### src/rtl/alu_sequencer_pkg.sv
// -----------------------------------------------------------------------------
// alu_pkg
// Shared definitions for the ALU sequencer: the opcode encoding presented on
// the command interface and the sequencing FSM state type.
// No ports (package).
// -----------------------------------------------------------------------------
package alu_pkg;

    localparam logic [1:0] OP_ADD = 2'b00;
    localparam logic [1:0] OP_SUB = 2'b01;
    localparam logic [1:0] OP_MUL = 2'b10;
    localparam logic [1:0] OP_DIV = 2'b11;

    typedef enum logic [1:0] {
        IDLE = 2'b00,
        EXEC = 2'b01,
        DIV  = 2'b10,
        DONE = 2'b11
    } state_e;

endpackage

### src/rtl/alu_sequencer_if.sv
// -----------------------------------------------------------------------------
// alu_sequencer_if
// Command / result bus of the ALU sequencer.
//   master : upstream producer + downstream consumer (drives command, out_ready)
//   slave  : the sequencer (drives in_ready, results, status)
// Signals: in_valid/in_ready, opcode, a, b, carry_in      (command side)
//          out_valid/out_ready, result_low, result_high,
//          div_error, busy                                 (result side)
// -----------------------------------------------------------------------------
interface alu_sequencer_if #(
    parameter int WIDTH = 4
);
    logic             in_valid;
    logic             in_ready;
    logic [1:0]       opcode;
    logic [WIDTH-1:0] a;
    logic [WIDTH-1:0] b;
    logic             carry_in;
    logic             out_valid;
    logic             out_ready;
    logic [WIDTH-1:0] result_low;
    logic [WIDTH-1:0] result_high;
    logic             div_error;
    logic             busy;

    modport master (
        output in_valid, opcode, a, b, carry_in, out_ready,
        input  in_ready, out_valid, result_low, result_high, div_error, busy
    );

    modport slave (
        input  in_valid, opcode, a, b, carry_in, out_ready,
        output in_ready, out_valid, result_low, result_high, div_error, busy
    );
endinterface

### src/rtl/alu_sequencer_div.sv
// -----------------------------------------------------------------------------
// seq_divider
// Unsigned restoring divider, one quotient bit per clock, WIDTH clocks after
// start_i. The divisor must be non-zero when start_i is asserted.
//   clk, rst      : clock, synchronous active-high reset (aborts a division)
//   start_i       : load dividend_i / divisor_i and begin
//   done_o        : high during the final step; quotient_o / remainder_o carry
//                   the final values in that same cycle
// -----------------------------------------------------------------------------
module seq_divider #(
    parameter int WIDTH = 4
) (
    input  logic             clk,
    input  logic             rst,
    input  logic             start_i,
    input  logic [WIDTH-1:0] dividend_i,
    input  logic [WIDTH-1:0] divisor_i,
    output logic             done_o,
    output logic [WIDTH-1:0] quotient_o,
    output logic [WIDTH-1:0] remainder_o
);
    localparam int CW = $clog2(WIDTH + 1);

    logic [WIDTH-1:0] rem_q, rem_d;
    logic [WIDTH-1:0] quo_q, quo_d;
    logic [WIDTH-1:0] dvs_q;
    logic [CW-1:0]    cnt_q;

    logic [WIDTH:0]   shifted_s;
    logic [WIDTH+1:0] trial_s;
    logic [WIDTH:0]   quo_shift_s;

    // One restoring step: shift next dividend bit into the remainder, trial-subtract.
    always_comb begin
        shifted_s   = {rem_q, quo_q[WIDTH-1]};
        trial_s     = {1'b0, shifted_s} - {2'b00, dvs_q};
        quo_shift_s = {quo_q, ~trial_s[WIDTH+1]};
        quo_d       = quo_shift_s[WIDTH-1:0];
        // A negative trial restores; otherwise the difference is below the divisor and fits WIDTH bits.
        if (trial_s[WIDTH+1]) begin
            rem_d = shifted_s[WIDTH-1:0];
        end else begin
            rem_d = trial_s[WIDTH-1:0];
        end
    end

    assign done_o      = (cnt_q == CW'(1));
    assign quotient_o  = quo_d;
    assign remainder_o = rem_d;

    // Divider state: load on start, step while the counter runs.
    always_ff @(posedge clk) begin
        if (rst) begin
            rem_q <= '0;
            quo_q <= '0;
            dvs_q <= '0;
            cnt_q <= '0;
        end else if (start_i) begin
            rem_q <= '0;
            quo_q <= dividend_i;
            dvs_q <= divisor_i;
            cnt_q <= CW'(WIDTH);
        end else if (cnt_q != '0) begin
            rem_q <= rem_d;
            quo_q <= quo_d;
            cnt_q <= cnt_q - CW'(1);
        end else begin
            rem_q <= rem_q;
            quo_q <= quo_q;
            cnt_q <= cnt_q;
        end
    end
endmodule

### src/rtl/alu_sequencer.sv
// -----------------------------------------------------------------------------
// alu_sequencer
// Multi-cycle unsigned ALU: add/sub/mul finish one cycle after acceptance,
// non-zero divides take WIDTH cycles in seq_divider. Results are held until
// the consumer takes them.
//   clk, rst : clock, synchronous active-high reset (discards in-flight work)
//   bus      : alu_sequencer_if.slave command/result bus
// -----------------------------------------------------------------------------
module alu_sequencer
    import alu_pkg::*;
#(
    parameter int WIDTH = 4
) (
    input  logic           clk,
    input  logic           rst,
    alu_sequencer_if.slave bus
);
    state_e state_q, state_d;

    logic [1:0]       op_q;
    logic [WIDTH-1:0] a_q, b_q;
    logic             cin_q;

    logic [WIDTH-1:0] res_low_q, res_low_d;
    logic [WIDTH-1:0] res_high_q, res_high_d;
    logic             div_err_q, div_err_d;
    logic             out_valid_q, out_valid_d;
    logic             busy_q, busy_d;

    logic             accept_s, div_start_s, div_done_s;
    logic [WIDTH-1:0] quo_s, rem_s;
    logic [WIDTH:0]   sum_s;
    logic [WIDTH-1:0] diff_s;
    logic [2*WIDTH-1:0] prod_s;

    // in_ready is deliberately combinational on rst so it is low during reset.
    assign bus.in_ready = (state_q == IDLE) && !rst;
    assign accept_s     = bus.in_valid && bus.in_ready;
    assign div_start_s  = accept_s && (bus.opcode == OP_DIV) && (bus.b != '0);

    seq_divider #(.WIDTH(WIDTH)) u_div (
        .clk         (clk),
        .rst         (rst),
        .start_i     (div_start_s),
        .dividend_i  (bus.a),
        .divisor_i   (bus.b),
        .done_o      (div_done_s),
        .quotient_o  (quo_s),
        .remainder_o (rem_s)
    );

    assign sum_s  = {1'b0, a_q} + {1'b0, b_q} + {{WIDTH{1'b0}}, cin_q};
    assign diff_s = a_q - b_q;
    assign prod_s = {{WIDTH{1'b0}}, a_q} * {{WIDTH{1'b0}}, b_q};

    // FSM state register.
    always_ff @(posedge clk) begin
        if (rst) begin
            state_q <= IDLE;
        end else begin
            state_q <= state_d;
        end
    end

    // FSM next-state logic.
    always_comb begin
        state_d = state_q;
        case (state_q)
            IDLE: begin
                if (accept_s) begin
                    state_d = div_start_s ? DIV : EXEC;
                end else begin
                    state_d = IDLE;
                end
            end
            EXEC:    state_d = DONE;
            DIV: begin
                if (div_done_s) begin
                    state_d = DONE;
                end else begin
                    state_d = DIV;
                end
            end
            DONE: begin
                if (bus.out_ready) begin
                    state_d = IDLE;
                end else begin
                    state_d = DONE;
                end
            end
            default: state_d = IDLE;
        endcase
    end

    // FSM outputs: result registers load only on leaving EXEC or DIV, so they hold in DONE.
    always_comb begin
        res_low_d  = res_low_q;
        res_high_d = res_high_q;
        div_err_d  = div_err_q;
        case (state_q)
            EXEC: begin
                div_err_d = 1'b0;
                case (op_q)
                    OP_ADD: begin
                        res_low_d  = sum_s[WIDTH-1:0];
                        res_high_d = {{(WIDTH-1){1'b0}}, sum_s[WIDTH]};
                    end
                    OP_SUB: begin
                        res_low_d  = diff_s;
                        res_high_d = {{(WIDTH-1){1'b0}}, (a_q < b_q)};
                    end
                    OP_MUL: begin
                        res_low_d  = prod_s[WIDTH-1:0];
                        res_high_d = prod_s[2*WIDTH-1:WIDTH];
                    end
                    // Only a zero-divisor divide reaches EXEC.
                    OP_DIV: begin
                        res_low_d  = '0;
                        res_high_d = a_q;
                        div_err_d  = 1'b1;
                    end
                    default: begin
                        res_low_d  = '0;
                        res_high_d = '0;
                    end
                endcase
            end
            DIV: begin
                if (div_done_s) begin
                    res_low_d  = quo_s;
                    res_high_d = rem_s;
                    div_err_d  = 1'b0;
                end else begin
                    res_low_d  = res_low_q;
                    res_high_d = res_high_q;
                    div_err_d  = div_err_q;
                end
            end
            default: begin
                res_low_d  = res_low_q;
                res_high_d = res_high_q;
                div_err_d  = div_err_q;
            end
        endcase
        out_valid_d = (state_d == DONE);
        busy_d      = (state_d != IDLE);
    end

    // Command capture and registered outputs.
    always_ff @(posedge clk) begin
        if (rst) begin
            op_q        <= 2'b00;
            a_q         <= '0;
            b_q         <= '0;
            cin_q       <= 1'b0;
            res_low_q   <= '0;
            res_high_q  <= '0;
            div_err_q   <= 1'b0;
            out_valid_q <= 1'b0;
            busy_q      <= 1'b0;
        end else begin
            if (accept_s) begin
                op_q  <= bus.opcode;
                a_q   <= bus.a;
                b_q   <= bus.b;
                cin_q <= bus.carry_in;
            end
            res_low_q   <= res_low_d;
            res_high_q  <= res_high_d;
            div_err_q   <= div_err_d;
            out_valid_q <= out_valid_d;
            busy_q      <= busy_d;
        end
    end

    assign bus.result_low  = res_low_q;
    assign bus.result_high = res_high_q;
    assign bus.div_error   = div_err_q;
    assign bus.out_valid   = out_valid_q;
    assign bus.busy        = busy_q;
endmodule

### src/flat_wrapper.sv
// flat-port wrapper written by rule: the top's interface ports become plain ports
module alu_sequencer_flat import alu_pkg::*;
#(
    parameter int WIDTH = 4
)
  (clk, rst, bus_in_valid, bus_opcode, bus_a, bus_b, bus_carry_in, bus_out_ready, bus_in_ready, bus_out_valid, bus_result_low, bus_result_high, bus_div_error, bus_busy);
  alu_sequencer_if #(.WIDTH(WIDTH)) bus_i ();
  input  logic clk;
  input  logic rst;
  input wire logic [$bits(bus_i.in_valid)-1:0] bus_in_valid;
  input wire logic [$bits(bus_i.opcode)-1:0] bus_opcode;
  input wire logic [$bits(bus_i.a)-1:0] bus_a;
  input wire logic [$bits(bus_i.b)-1:0] bus_b;
  input wire logic [$bits(bus_i.carry_in)-1:0] bus_carry_in;
  input wire logic [$bits(bus_i.out_ready)-1:0] bus_out_ready;
  output wire logic [$bits(bus_i.in_ready)-1:0] bus_in_ready;
  output wire logic [$bits(bus_i.out_valid)-1:0] bus_out_valid;
  output wire logic [$bits(bus_i.result_low)-1:0] bus_result_low;
  output wire logic [$bits(bus_i.result_high)-1:0] bus_result_high;
  output wire logic [$bits(bus_i.div_error)-1:0] bus_div_error;
  output wire logic [$bits(bus_i.busy)-1:0] bus_busy;
  assign bus_i.in_valid = bus_in_valid;
  assign bus_i.opcode = bus_opcode;
  assign bus_i.a = bus_a;
  assign bus_i.b = bus_b;
  assign bus_i.carry_in = bus_carry_in;
  assign bus_i.out_ready = bus_out_ready;
  assign bus_in_ready = bus_i.in_ready;
  assign bus_out_valid = bus_i.out_valid;
  assign bus_result_low = bus_i.result_low;
  assign bus_result_high = bus_i.result_high;
  assign bus_div_error = bus_i.div_error;
  assign bus_busy = bus_i.busy;
  alu_sequencer #(.WIDTH(WIDTH)) u_core (.clk(clk), .rst(rst), .bus(bus_i));
endmodule
### config.mk
export PLATFORM = ihp-sg13g2
export DESIGN_NAME = alu_sequencer_flat
export DESIGN_NICKNAME = d
export VERILOG_FILES = /design/src/rtl/alu_sequencer_pkg.sv /design/src/rtl/alu_sequencer_if.sv /design/src/rtl/alu_sequencer_div.sv /design/src/rtl/alu_sequencer.sv /design/src/flat_wrapper.sv
export SDC_FILE = /design/constraint.sdc
export NUM_CORES = 1
export LEC_CHECK = 0
export ABC_AREA = 1
export BUFFER_PORTS_ARGS = -buffer_cell sg13g2_buf_2
export CELL_PAD_IN_SITES_DETAIL_PLACEMENT = 1
export CELL_PAD_IN_SITES_GLOBAL_PLACEMENT = 1
export CORE_ASPECT_RATIO = 0.9
export CORE_MARGIN = 25
export CORE_UTILIZATION = 30
export DETAILED_ROUTE_END_ITERATION = 10
export GPL_TIMING_DRIVEN = 0
export HOLD_SLACK_MARGIN = 0.1
export PLACE_DENSITY = 0.58
export RECOVER_POWER = 100
export SLEW_MARGIN = 20
export SYNTH_ARGS = -nofsm -noshare
export SYNTH_HDL_FRONTEND = slang
export SYNTH_SLANG_ARGS = --single-unit
### constraint.sdc
create_clock -name clk -period 1.3 [get_ports clk]
set_input_delay 0.13 -clock clk [delete_from_list [all_inputs] [get_ports clk]]
set_output_delay 0.13 -clock clk [all_outputs]
set_load 0.005 [all_outputs]
; After elaboration in Yosys (flattened, before gate mapping)
; Index checks and enable logic that the tools add are counted.
[classes]
n_addsub = 5
multipliers = 1
magnitude_cmp = 1
n_eq_ne = 10
n_mux = 19
bitwise = 1
n_reduce_logical = 14
[op_table]
columns = operator, n
row1 = case mux 4 bit (4 select lines), 2
row2 = 2-to-1 mux 4 bit, 5
row3 = case mux 4 bit (2 select lines), 2
row4 = "== test 2 bit, second input constant", 6
row5 = multiplier 4 x 4 -> 8 bit, 1
row6 = case mux 2 bit (4 select lines), 1
row7 = 2-to-1 mux 2 bit, 3
row8 = 2-to-1 mux 3 bit, 2
row9 = nonzero test 2 bit, 3
row10 = subtractor 5 x 4 -> 6 bit, 1
row11 = adder 4 x 4 -> 5 bit, 1
row12 = adder 5 x 1 -> 5 bit, 1
row13 = "== test 2 x 1 -> 1 bit, second input constant", 2
row14 = logical AND 1 bit, 4
row15 = zero test 2 bit, 2
row16 = < comparator 4 bit, 1
row17 = nonzero test 4 bit, 1
row18 = subtractor 4 bit, 1
row19 = "== test 3 x 1 -> 1 bit, second input constant", 1
row20 = 2-to-1 mux 1 bit, 3
row21 = nonzero test 3 bit, 1
row22 = "subtractor 3 x 1 -> 3 bit, second input constant", 1
row23 = "inequality test 2 x 1 -> 1 bit, second input constant", 1
row24 = case mux 1 bit (2 select lines), 1
row25 = other kinds (4), 4
[word_totals]
register_bits = 39
input_bits = 15
output_inout_bits = 12
elab_cells = 66

; Longest topological paths before layout
; Gate-level depths: netlist (run 1).
[depth]
word_depth = 9
depth_mapped = 18
mapped_depth_nobuf = 17

; Modules after synthesis
; From an unflattened synthesis (run 1), not the netlist that was laid out.
[unflattened]
hier_cells = 369
hier_area_um2 = 4804.4
[by_module_without_submodules]
columns = module, instances, cells_each, area_per_inst_um2, seq_area_each_um2
row1 = alu_sequencer, 1, 259, 3240.5, 1175.7
row2 = seq_divider, 1, 110, 1563.9, 734.8

; Least setup slack after synthesis (run 1)
; No wires, ideal clock.
[synth_timing]
path_type = register to register
startpoint = register u_core.b_q[2]
endpoint = register u_core.res_high_q[3] (netlist: u_core.bus.result_high[3])
arrival_ns = 1.192
t_required_ns = 1.178
slack_ns = -0.014
stages_incl_launch_ff = 13
n_path_buf = 0
period_less_slack_ns = 1.314
path_cell_list = dfrbpq_1 nand2_2 xnor2_1 xnor2_1 xnor2_1 nand2b_2 nand2_2 nand3_1 nand2_1 nand2_2 nand2_2 nand2_2 a21oi_2
[synth_between]
elab_chain_cells = 3
[synth_rtl]
columns = element, line_no
row1 = "start, declared", alu_sequencer.sv:21  ; logic [WIDTH-1:0] a_q, b_q;
row2 = "start signal, assigned", alu_sequencer.sv:165  ; b_q <= bus.b;
row3 = multiplier 4 x 4 -> 8 bit, alu_sequencer.sv:54  ; assign prod_s = {{WIDTH{1'b0}}, a_q} * {{WIDTH{1'b0}}, b_q};
row4 = case mux 4 bit (4 select lines), alu_sequencer.sv:103  ; case (op_q)
row5 = case mux 4 bit (2 select lines), alu_sequencer.sv:100  ; case (state_q)
row6 = "end signal, assigned", alu_sequencer.sv:169  ; res_high_q <= res_high_d;
row7 = "end, declared", alu_sequencer.sv:25  ; logic [WIDTH-1:0] res_high_q, res_high_d;
; No other way between the ends.
; A chain may end at the register's enable or synchronous reset.

; Worst setup path in the final report (run 1)
[layout_timing]
startpoint = register u_core.a_q[2]
endpoint = register u_core.res_high_q[1] (netlist: u_core.bus.result_high[1])
[layout_between]
elab_chain_cells = 3
[layout_rtl]
columns = element, line_no
row1 = "start, declared", alu_sequencer.sv:21
row2 = "start signal, assigned", alu_sequencer.sv:164  ; a_q <= bus.a;
row3 = multiplier 4 x 4 -> 8 bit, alu_sequencer.sv:54
row4 = case mux 4 bit (4 select lines), alu_sequencer.sv:103
row5 = case mux 4 bit (2 select lines), alu_sequencer.sv:100
; No other way between the ends.

==> qor.yml, run 1 <==
global_route:
  grt_pass1_vias: 2887
  grt_usage: 0.0543
  overflow: 0
  grt_pass1_wl_um: 18800
  grt_max_degree: 9
  grt_antenna_before_repair: 0
floorplanning:
  die-area_um2: 30700
  row_count: 31
  core-area_um2: 15400
  die_width_um: 182
  taps: 0
  die_h_um: 169
  initial_core_util: 0.306
  pin_count: 27
job:
  cap_violations: 0
pwr:
  comb_power_share: 0.298
  p_seq_frac: 0.533
  internal-power_uw: 2640
  p_sw_frac: 0.274
  p_switching_uw: 995
  power_density_nw_per_um2: 599
  leakage_uw: 0.554
  clkPwrFrac: 0.169
  peakVddDrop_uv: 5310
critical_path:
  startpoint_type: "flip-flop"
  path_cells: "nand2_2 > inv_1 > nand3_1 > and2_1 > xnor2_1 > nand2b_2 > and2_1 > nor2b_2 > nor2b_1 > nand2_1 > nand3_1 > a21oi_2"
  cp.arrival_ns: 1.55
  crit_type: "reg -> reg"
  critPathLaunch: "u_core.a_q[2]$_SDFFE_PP0P_"
  r2r_start: "u_core.a_q[2]$_SDFFE_PP0P_"
  crit_fanout: 6
  critPathMaxStageDelay_ns: 0.24
  r2r_cells: 12
  cp_slowest_cell: "dfrbpq_2"
  cp.required_ns: 1.41
  end_kind: "flip-flop"
synthesis:
  ys_warn_count: 1
  synth_comb_area_leader: "simple AND/OR/NAND/NOR gates"
  synthTopCellsByArea: "dfrbpq_1 (41%), o21ai_1 (8.9%), a21oi_1 (8.3%), nand2_1 (6.3%), inv_1 (5.4%)"
  synth_xor_area_frac: 0.0587
  synthCells: 359
  synth_cell_types: 29
  synth-seq-area-share: 0.407
  synth_area_um2: 4700
  syn_area_per_cell_um2: 13.1
  synth-compound-area-share: 0.191
  ys.flop_type: "dfrbpq_1"
  synthMuxAreaShare: 0
  yosys.area.top_type: "dfrbpq_1"
  ys_seq_elements: 39
  netlist.area_leader.share: 0.407
  synthSimpleGateAreaFrac: 0.264
clock_network:
  htree_levels: 3
  clkSlewWorstSetupHoldPaths_ns: 0.05
  cts_buffers: 9
  cts.sinks: 39
  clk_path_buf_depth: 2
  cts_root_buf: "buf_4"
  clk_latency_ns: 0.23
  cts_tree: "done"
min_path:
  min_path_cells: 3
  hp-start: "bus_b[3]"
  hp-class: "in -> reg"
sta:
  hold_viol_final: 0
  setup_violations: 7
  whs_ns: 0.120
  slew_headroom: 0.886
  setup_tns_ns: -0.655
  rsz0062_at_grt: "true"
  clock_skew_ns: 0.00682
  fin_crit_ns: 1.44
  drv_fanout: 0
  finalCritPeriodShare: 1.11
  max_freq_ghz: 0.694
  worst_slack_ns: -0.140
  tightest_slew_ns: 0.287
  timing.final.max_slew_violations: 0
routing:
  ant_nets: 0
  drc: 0
  route.metal4.wl_um: 226
  wl_metal2_um: 5890
  finalWirelength_um: 12000
  drt_iter0_markers: 148
  vias_per_cell: 5.23
  vias: 2668
  first_pass_iters: 4
  wl_per_cell_um: 23.5
  metal3_length_um: 5880
finish:
  layout_common_cells: "buf_1 (83), inv_1 (46), o21ai_1 (46)"
  syn_to_final_growth_pct: 29.2
  nets: 520
  fillCellCount: 1181
  final_common_cell: "buf_1"
  diodes: 0
  drive_gt1_frac: 0.178
place:
  port_buffers: 26
  hpwl_um: 9280
  gp_congestion: 0.496
outcome:
  failed_checks: "setup timing"
  status: "complete, but fails checks"
-- layout make-up --
cell class / count / area, um^2 / area share
multi-input combinational: 260 / 2530 / 0.416
tie: 39 / 283 / 0.0467
timing repair buffer: 98 / 809 / 0.133
clock buffer: 15 / 174 / 0.0287
inverter: 50 / 285 / 0.0469
sequential: 39 / 1930 / 0.317
buffer: 8 / 59.9 / 0.00987
clock inverter: 1 / 5.44 / 0.000897
-- metal layers --
layer | share of wire | up-vias | track usage
Metal4 | 0.019 | 0 | 0.000586
Metal1 | - | 1469 | -
Metal3 | 0.49 | 31 | 0.0935
Metal2 | 0.49 | 1168 | 0.127
Metal5 | 0 | - | 0
-- cell families (layout without fill, tap and decap cells) --
kind of cell | after synthesis | in the layout
compound gates | 96 | 96
xor+xnor | 19 | 19
buf+inv | 59 | 172
flops | 39 | 39
other cells | 1 | 39
simple gates | 145 | 145
-- final timing paths --
| path | endpoint | slack (ns) |
|---|---|---|
| worst max register to register | u_core.bus.result_high[1]$_SDFFE_PP0P_ | -0.14 |
| worst max-delay path | u_core.bus.result_high[1]$_SDFFE_PP0P_ | -0.14 |
| worst min-delay path | u_core.u_div.dvs_q[3]$_SDFFE_PP0P_ | 0.12 |
| worst min register to register | u_core.u_div.cnt_q[0]$_SDFFE_PP0P_ | 0.32 |
-- flip-flops by register name, indices dropped and copies added (netlist names), 3 cells and up --
register                cells
u_core.bus.result_low       4
u_core.a_q                  4
u_core.u_div.dvs_q          4
u_core.b_q                  4
u_core.u_div.quo_q          4
u_core.u_div.rem_q          4
u_core.u_div.cnt_q          3
u_core.bus.result_high      4
-- critical path, delay by kind of cell, from the launching register on --
kind / cells / cell delay [ns]
and+or+nand+nor: 9 / 0.84
AOI/OAI and AO/OA: 1 / 0.08
xor gates and xnor gates: 1 / 0.09
DFF: 1 / 0.24
buffers and inverters: 1 / 0.07
-- through the flow --
stage	utilization	power, uW	setup slack [ns]	cells	cell area (um^2)
after CTS	0.384	3580	-0.151	493	5900
after detailed placement	0.344	2800	-0.351	434	5290
after global placement	0.339	2750	-0.228	423	5210
after floorplan	-	2490	0.000771	397	4970
final	0.395	3630	-0.140	510	6070
after global routing	0.395	3860	-0.296	510	6070
-- synthesized netlist by cell type, types with 3 or more instances --
cell,number
nand2_2,13
o21ai_1,46
inv_1,47
nand2b_1,8
nand3b_1,5
buf_1,7
xnor2_1,15
dfrbpq_1,39
xor2_1,4
nor3_1,6
nor2_1,33
nand3_1,23
a22oi_1,3
a21oi_1,43
nand2_1,41
nor2b_1,8
-- what timing repair did --
item,4_1_cts,5_1_grt
setup endpoints to repair,23,22
hold buffers,0,3
pin swaps,26,37
hold endpoints to repair,0,3
resized for setup,30,19
setup buffers,45,22
-- power groups by stage --
stage | clock network [uW] | logic [uW] | registers [uW]
after global placement | 0 | 791 | 1950
after CTS | 637 | 1010 | 1940
after global routing | 691 | 1220 | 1950
final | 613 | 1080 | 1940
after floorplan | 0 | 562 | 1930
after detailed placement | 0 | 841 | 1960
No activity file was read; power rests on OpenSTA's default activity.
==> run 2, diff against run 1 <==
Settings changed: CORE_MARGIN 25 to 30, RECOVER_POWER 100 to unset.
==> qor.yml, run 2 (synthesis results as in run 1) <==
sta:
  fin_crit_ns: 1.47
  worst_slack_ns: -0.174
  drv_fanout: 0
  timing.final.max_slew_violations: 0
  finalCritPeriodShare: 1.13
  setup_violations: 9
  tightest_slew_ns: 0.343
  slew_headroom: 0.863
  rsz0062_at_grt: "true"
  max_freq_ghz: 0.678
  hold_viol_final: 0
  clock_skew_ns: 0.0131
routing:
  vias: 2683
  drt_iter0_markers: 109
  wl_per_cell_um: 24.6
  drc: 0
  finalWirelength_um: 12400
  vias_per_cell: 5.33
  first_pass_iters: 6
  ant_nets: 0
place:
  dpl-instance-area_um2: 5290
  port_buffers: 26
  hpwl_um: 9320
  gp_congestion: 0.513
outcome:
  failed_checks: "setup timing"
  status: "complete, but fails checks"
clock_network:
  clk_latency_ns: 0.23
  clk_path_buf_depth: 2
  clkSlewWorstSetupHoldPaths_ns: 0.05
  cts_tree: "done"
  cts_root_buf: "buf_4"
  cts_buffers: 9
  htree_levels: 3
  cts.sinks: 39
critical_path:
  cp.required_ns: 1.40
  end_kind: "flip-flop"
  crit_type: "reg -> reg"
  path_cells: "nand2_2 > inv_4 > nand2_2 > buf_1 > buf_1 > and2_1 > xnor2_1 > nand2b_2 > and2_1 > nor2b_2 > nor2b_1 > nand2_1 > nand3_1 > a21oi_2"
  critPathMaxStageDelay_ns: 0.23
  cp.arrival_ns: 1.58
  crit_family: "simple AND/OR/NAND/NOR gates"
  startpoint_type: "flip-flop"
  path_buf_inv: 3
  cp_slowest_cell: "dfrbpq_2"
  crit_fanout: 5
finish:
  syn_to_final_growth_pct: 30.4
  layout_common_cells: "buf_1 (60), o21ai_1 (46), inv_1 (45)"
  diodes: 0
  drive_gt1_frac: 0.225
  nets: 513
  post-route-cell-area_um2: 6120
  fillCellCount: 1169
  post-route-util: 0.397
  final_common_cell: "buf_1"
pwr:
  peakVddDrop_uv: 8360
  internal-power_uw: 2740
  comb_power_share: 0.324
  total_power_uw: 3790
  p_sw_frac: 0.279
  power_density_nw_per_um2: 620
  p_seq_frac: 0.511
  p_switching_uw: 1060
  clkPwrFrac: 0.164
  leakage_uw: 0.559
min_path:
  hp-class: "in -> reg"
floorplanning:
  initial_core_util: 0.305
  pin_count: 27
  die-area_um2: 34300
  row_count: 31
  die_h_um: 179
  core-area_um2: 15400
  taps: 0
  die_width_um: 192
global_route:
  grt_pass1_wl_um: 19200
  grt_pass1_vias: 2918
  grt_max_degree: 9
  grt_usage: 0.0499
  overflow: 0
  grt_antenna_before_repair: 0
job:
  cap_violations: 0
-- run 2: worst reg2reg max path, stage delays in order (launching register included) --
cell and delay, ns:
dfrbpq_2 0.23, nand2_2 0.09, inv_4 0.04, nand2_2 0.07
buf_1 0.08, buf_1 0.06, and2_1 0.09, xnor2_1 0.09
nand2b_2 0.13, and2_1 0.09, nor2b_2 0.11, nor2b_1 0.04
nand2_1 0.04, nand3_1 0.11, a21oi_2 0.09
-- run 2: metrics by stage --
step	TNS (ns)	worst slack, ns	instances	hold WS, ns
6_report	-0.873	-0.174	503	0.121
3_3_place_gp	-1.53	-0.280	423	0.291
3_5_place_dp	-3.43	-0.416	434	0.300
4_1_cts	-0.669	-0.128	492	0.108
5_1_grt	-2.04	-0.285	503	0.106
2_1_floorplan	0	0.000771	397	0.229
-- run 2: area by class of cell --
type                       count  area [um^2]  share of cell area
tie                           39          283              0.0462
clock buffer                  15          174              0.0285
timing repair buffer          90          820               0.134
sequential                    39         1920               0.314
clock inverter                 1         5.44            0.000889
buffer                         9         85.3              0.0139
inverter                      50          287              0.0468
multi-input combinational    260         2540               0.416
-- run 2: timing repair --
action	CTS	global route
cloned	0	0
gates resized for setup	32	27
endpoints found under the setup margin	23	23
pin swaps	25	27
setup buffers	43	19
hold buffers	0	1
hold endpoints to repair	0	1
-- run 2: path summary, 6_finish.rpt --
path | slack (ns) | cells after the start | startpoint | endpoint
min reg2reg | 0.32 | 2 | u_core.u_div.dvs_q[0]$_SDFFE_PP0P_ | u_core.u_div.dvs_q[0]$_SDFFE_PP0P_
min | 0.12 | 3 | bus_b[3] | u_core.u_div.dvs_q[3]$_SDFFE_PP0P_
max reg2reg | -0.17 | 14 | u_core.a_q[1]$_SDFFE_PP0P_ | u_core.bus.result_high[1]$_SDFFE_PP0P_
max | -0.17 | 14 | u_core.a_q[1]$_SDFFE_PP0P_ | u_core.bus.result_high[1]$_SDFFE_PP0P_
-- run 2: metal layers --
layer	vias to the layer above	GRT usage	routed length, um
Metal1	1455	-	-
Metal2	1201	0.112	6160
Metal3	27	0.0895	6100
Metal4	0	0	124
Metal5	-	0	0
-- run 2: power groups by stage --
stage	Clock (uW)	Sequential (uW)	Combinational [uW]
4_1_cts	647	1940	1030
3_5_place_dp	0	1960	847
2_1_floorplan	0	1930	562
3_3_place_gp	0	1950	795
6_report	624	1940	1230
5_1_grt	693	1950	1360
==> run 3, diff against run 2 <==
Settings changed: CORE_MARGIN 30 to unset, MAX_ROUTING_LAYER set to Metal4, PLACE_DENSITY 0.58 to 0.66.
==> qor.yml, run 3 (synthesis results as in run 1) <==
routing:
  vias_per_cell: 5.30
  route.metal4.wl_um: 149
  metal3_length_um: 5460
  first_pass_iters: 4
  wl_metal2_um: 5880
  vias: 2609
  drc: 0
  finalWirelength_um: 11500
  wl_per_cell_um: 23.4
  drt_iter0_markers: 102
  ant_nets: 0
floorplanning:
  initial_core_util: 0.305
  taps: 0
  core-area_um2: 15400
  die_width_um: 167
  die-area_um2: 25600
  pin_count: 27
  row_count: 31
  die_h_um: 154
critical_path:
  critPathMaxStageDelay_ns: 0.20
  path_cells: "xnor2_1 > a21oi_2 > nor2b_2 > nor2b_2 > nand2b_1 > nand3b_1 > buf_2 > buf_8 > nand2_2 > xnor2_1 > nor2_1 > nor3_2 > a21oi_1"
  crit_fanout: 5
  cp_slowest_cell: "dfrbpq_2"
  end_kind: "flip-flop"
  crit_type: "reg -> reg"
  cp.arrival_ns: 1.58
  crit_family: "simple AND/OR/NAND/NOR gates"
  cp.required_ns: 1.42
  startpoint_type: "flip-flop"
  path_buf_inv: 2
clock_network:
  cts.sinks: 39
  clk_path_buf_depth: 2
  cts_tree: "done"
  clkSlewWorstSetupHoldPaths_ns: 0.04
  clk_latency_ns: 0.24
  htree_levels: 3
  cts_root_buf: "buf_4"
  cts_buffers: 9
finish:
  multiInputGateArea_um2: 2530
  fillCellCount: 1192
  instances_no_fill: 492
  final_common_cell: "buf_1"
  drive_gt1_frac: 0.224
  post-route-cell-area_um2: 6040
  layout_common_cells: "buf_1 (50), o21ai_1 (46), inv_1 (45)"
  diodes: 0
  post-route-util: 0.392
  syn_to_final_growth_pct: 28.7
  seqCellArea_um2: 1930
  nets: 502
min_path:
  hp-class: "in -> reg"
sta:
  timing.final.max_slew_violations: 0
  rsz0062_at_grt: "true"
  max_freq_ghz: 0.685
  tightest_slew_ns: 0.261
  drv_fanout: 0
  fin_crit_ns: 1.46
  slew_headroom: 0.896
  setup_violations: 9
  clock_skew_ns: 0.00837
  setup_tns_ns: -0.857
  hold_viol_final: 0
  finalCritPeriodShare: 1.12
  worst_slack_ns: -0.160
global_route:
  grt_pass1_vias: 2771
  grt_antenna_before_repair: 0
  overflow: 0
  grt_max_degree: 9
  grt_pass1_wl_um: 18100
  grt_usage: 0.0874
place:
  dp_slack_ns: -0.363
  dp_cells: 434
  hpwl_um: 8820
  gp_congestion: 0.610
  dpl-instance-area_um2: 5290
  port_buffers: 26
pwr:
  p_sw_frac: 0.272
  power_density_nw_per_um2: 622
  leakage_uw: 0.557
  p_switching_uw: 1020
  comb_power_share: 0.320
  p_seq_frac: 0.517
  peakVddDrop_uv: 12000
  clkPwrFrac: 0.163
  internal-power_uw: 2730
job:
  cap_violations: 0
outcome:
  failed_checks: "setup timing"
  status: "complete, but fails checks"
run 3: layout make-up:
class | count | share of cell area
Multi-Input combinational cell | 260 | 0.419
Timing Repair Buffer | 80 | 0.128
Clock buffer | 15 | 0.0288
Buffer | 8 | 0.0102
Clock inverter | 1 | 0.000901
Tie cell | 39 | 0.0468
Sequential cell | 39 | 0.319
Inverter | 50 | 0.0474
run 3: tightest hold or removal path, cell delays in order:
cell and delay [ns]:
buf_2 0.07, o21ai_1 0.09, a21oi_1 0.04
run 3: through the flow:
| step | power, uW | hold slack, ns |
|---|---|---|
| final | 3760 | 0.130 |
| after global routing | 3980 | 0.102 |
| after CTS | 3610 | 0.114 |
| after detailed placement | 2790 | 0.300 |
| after global placement | 2730 | 0.288 |
| after floorplan | 2490 | 0.229 |
run 3: path summary, 6_finish.rpt:
check                                startpoint                                     end  slack (ns)  cells past startpoint
max          u_core.u_div.dvs_q[1]$_SDFFE_PP0P_  u_core.bus.result_high[0]$_SDFFE_PP0P_       -0.16                     13
max reg2reg  u_core.u_div.dvs_q[1]$_SDFFE_PP0P_  u_core.bus.result_high[0]$_SDFFE_PP0P_       -0.16                     13
min                                    bus_b[0]      u_core.u_div.dvs_q[0]$_SDFFE_PP0P_        0.13                      3
min reg2reg  u_core.u_div.dvs_q[1]$_SDFFE_PP0P_      u_core.u_div.dvs_q[1]$_SDFFE_PP0P_        0.31                      2
run 3: power groups by stage:
stage	sequential, uW	clock, uW	combinational, uW
after global routing	1950	695	1330
final	1940	611	1200
after floorplan	1930	0	562
after global placement	1950	0	782
after CTS	1940	635	1030
after detailed placement	1950	0	839
run 3: what timing repair did:
item / CTS / global route
endpoints found under the hold margin: 2 / 0
endpoints found under the setup margin: 23 / 22
gates resized for setup: 34 / 22
pin swaps: 22 / 19
setup buffers: 33 / 14
hold buffers: 2 / 0
run 3: per-layer routing:
metal   track usage  vias to the layer above  share of wire
Metal5            -                        -              0
Metal4            0                        0          0.013
Metal3        0.105                       30           0.48
Metal2        0.151                     1153           0.51
Metal1            -                     1426              -
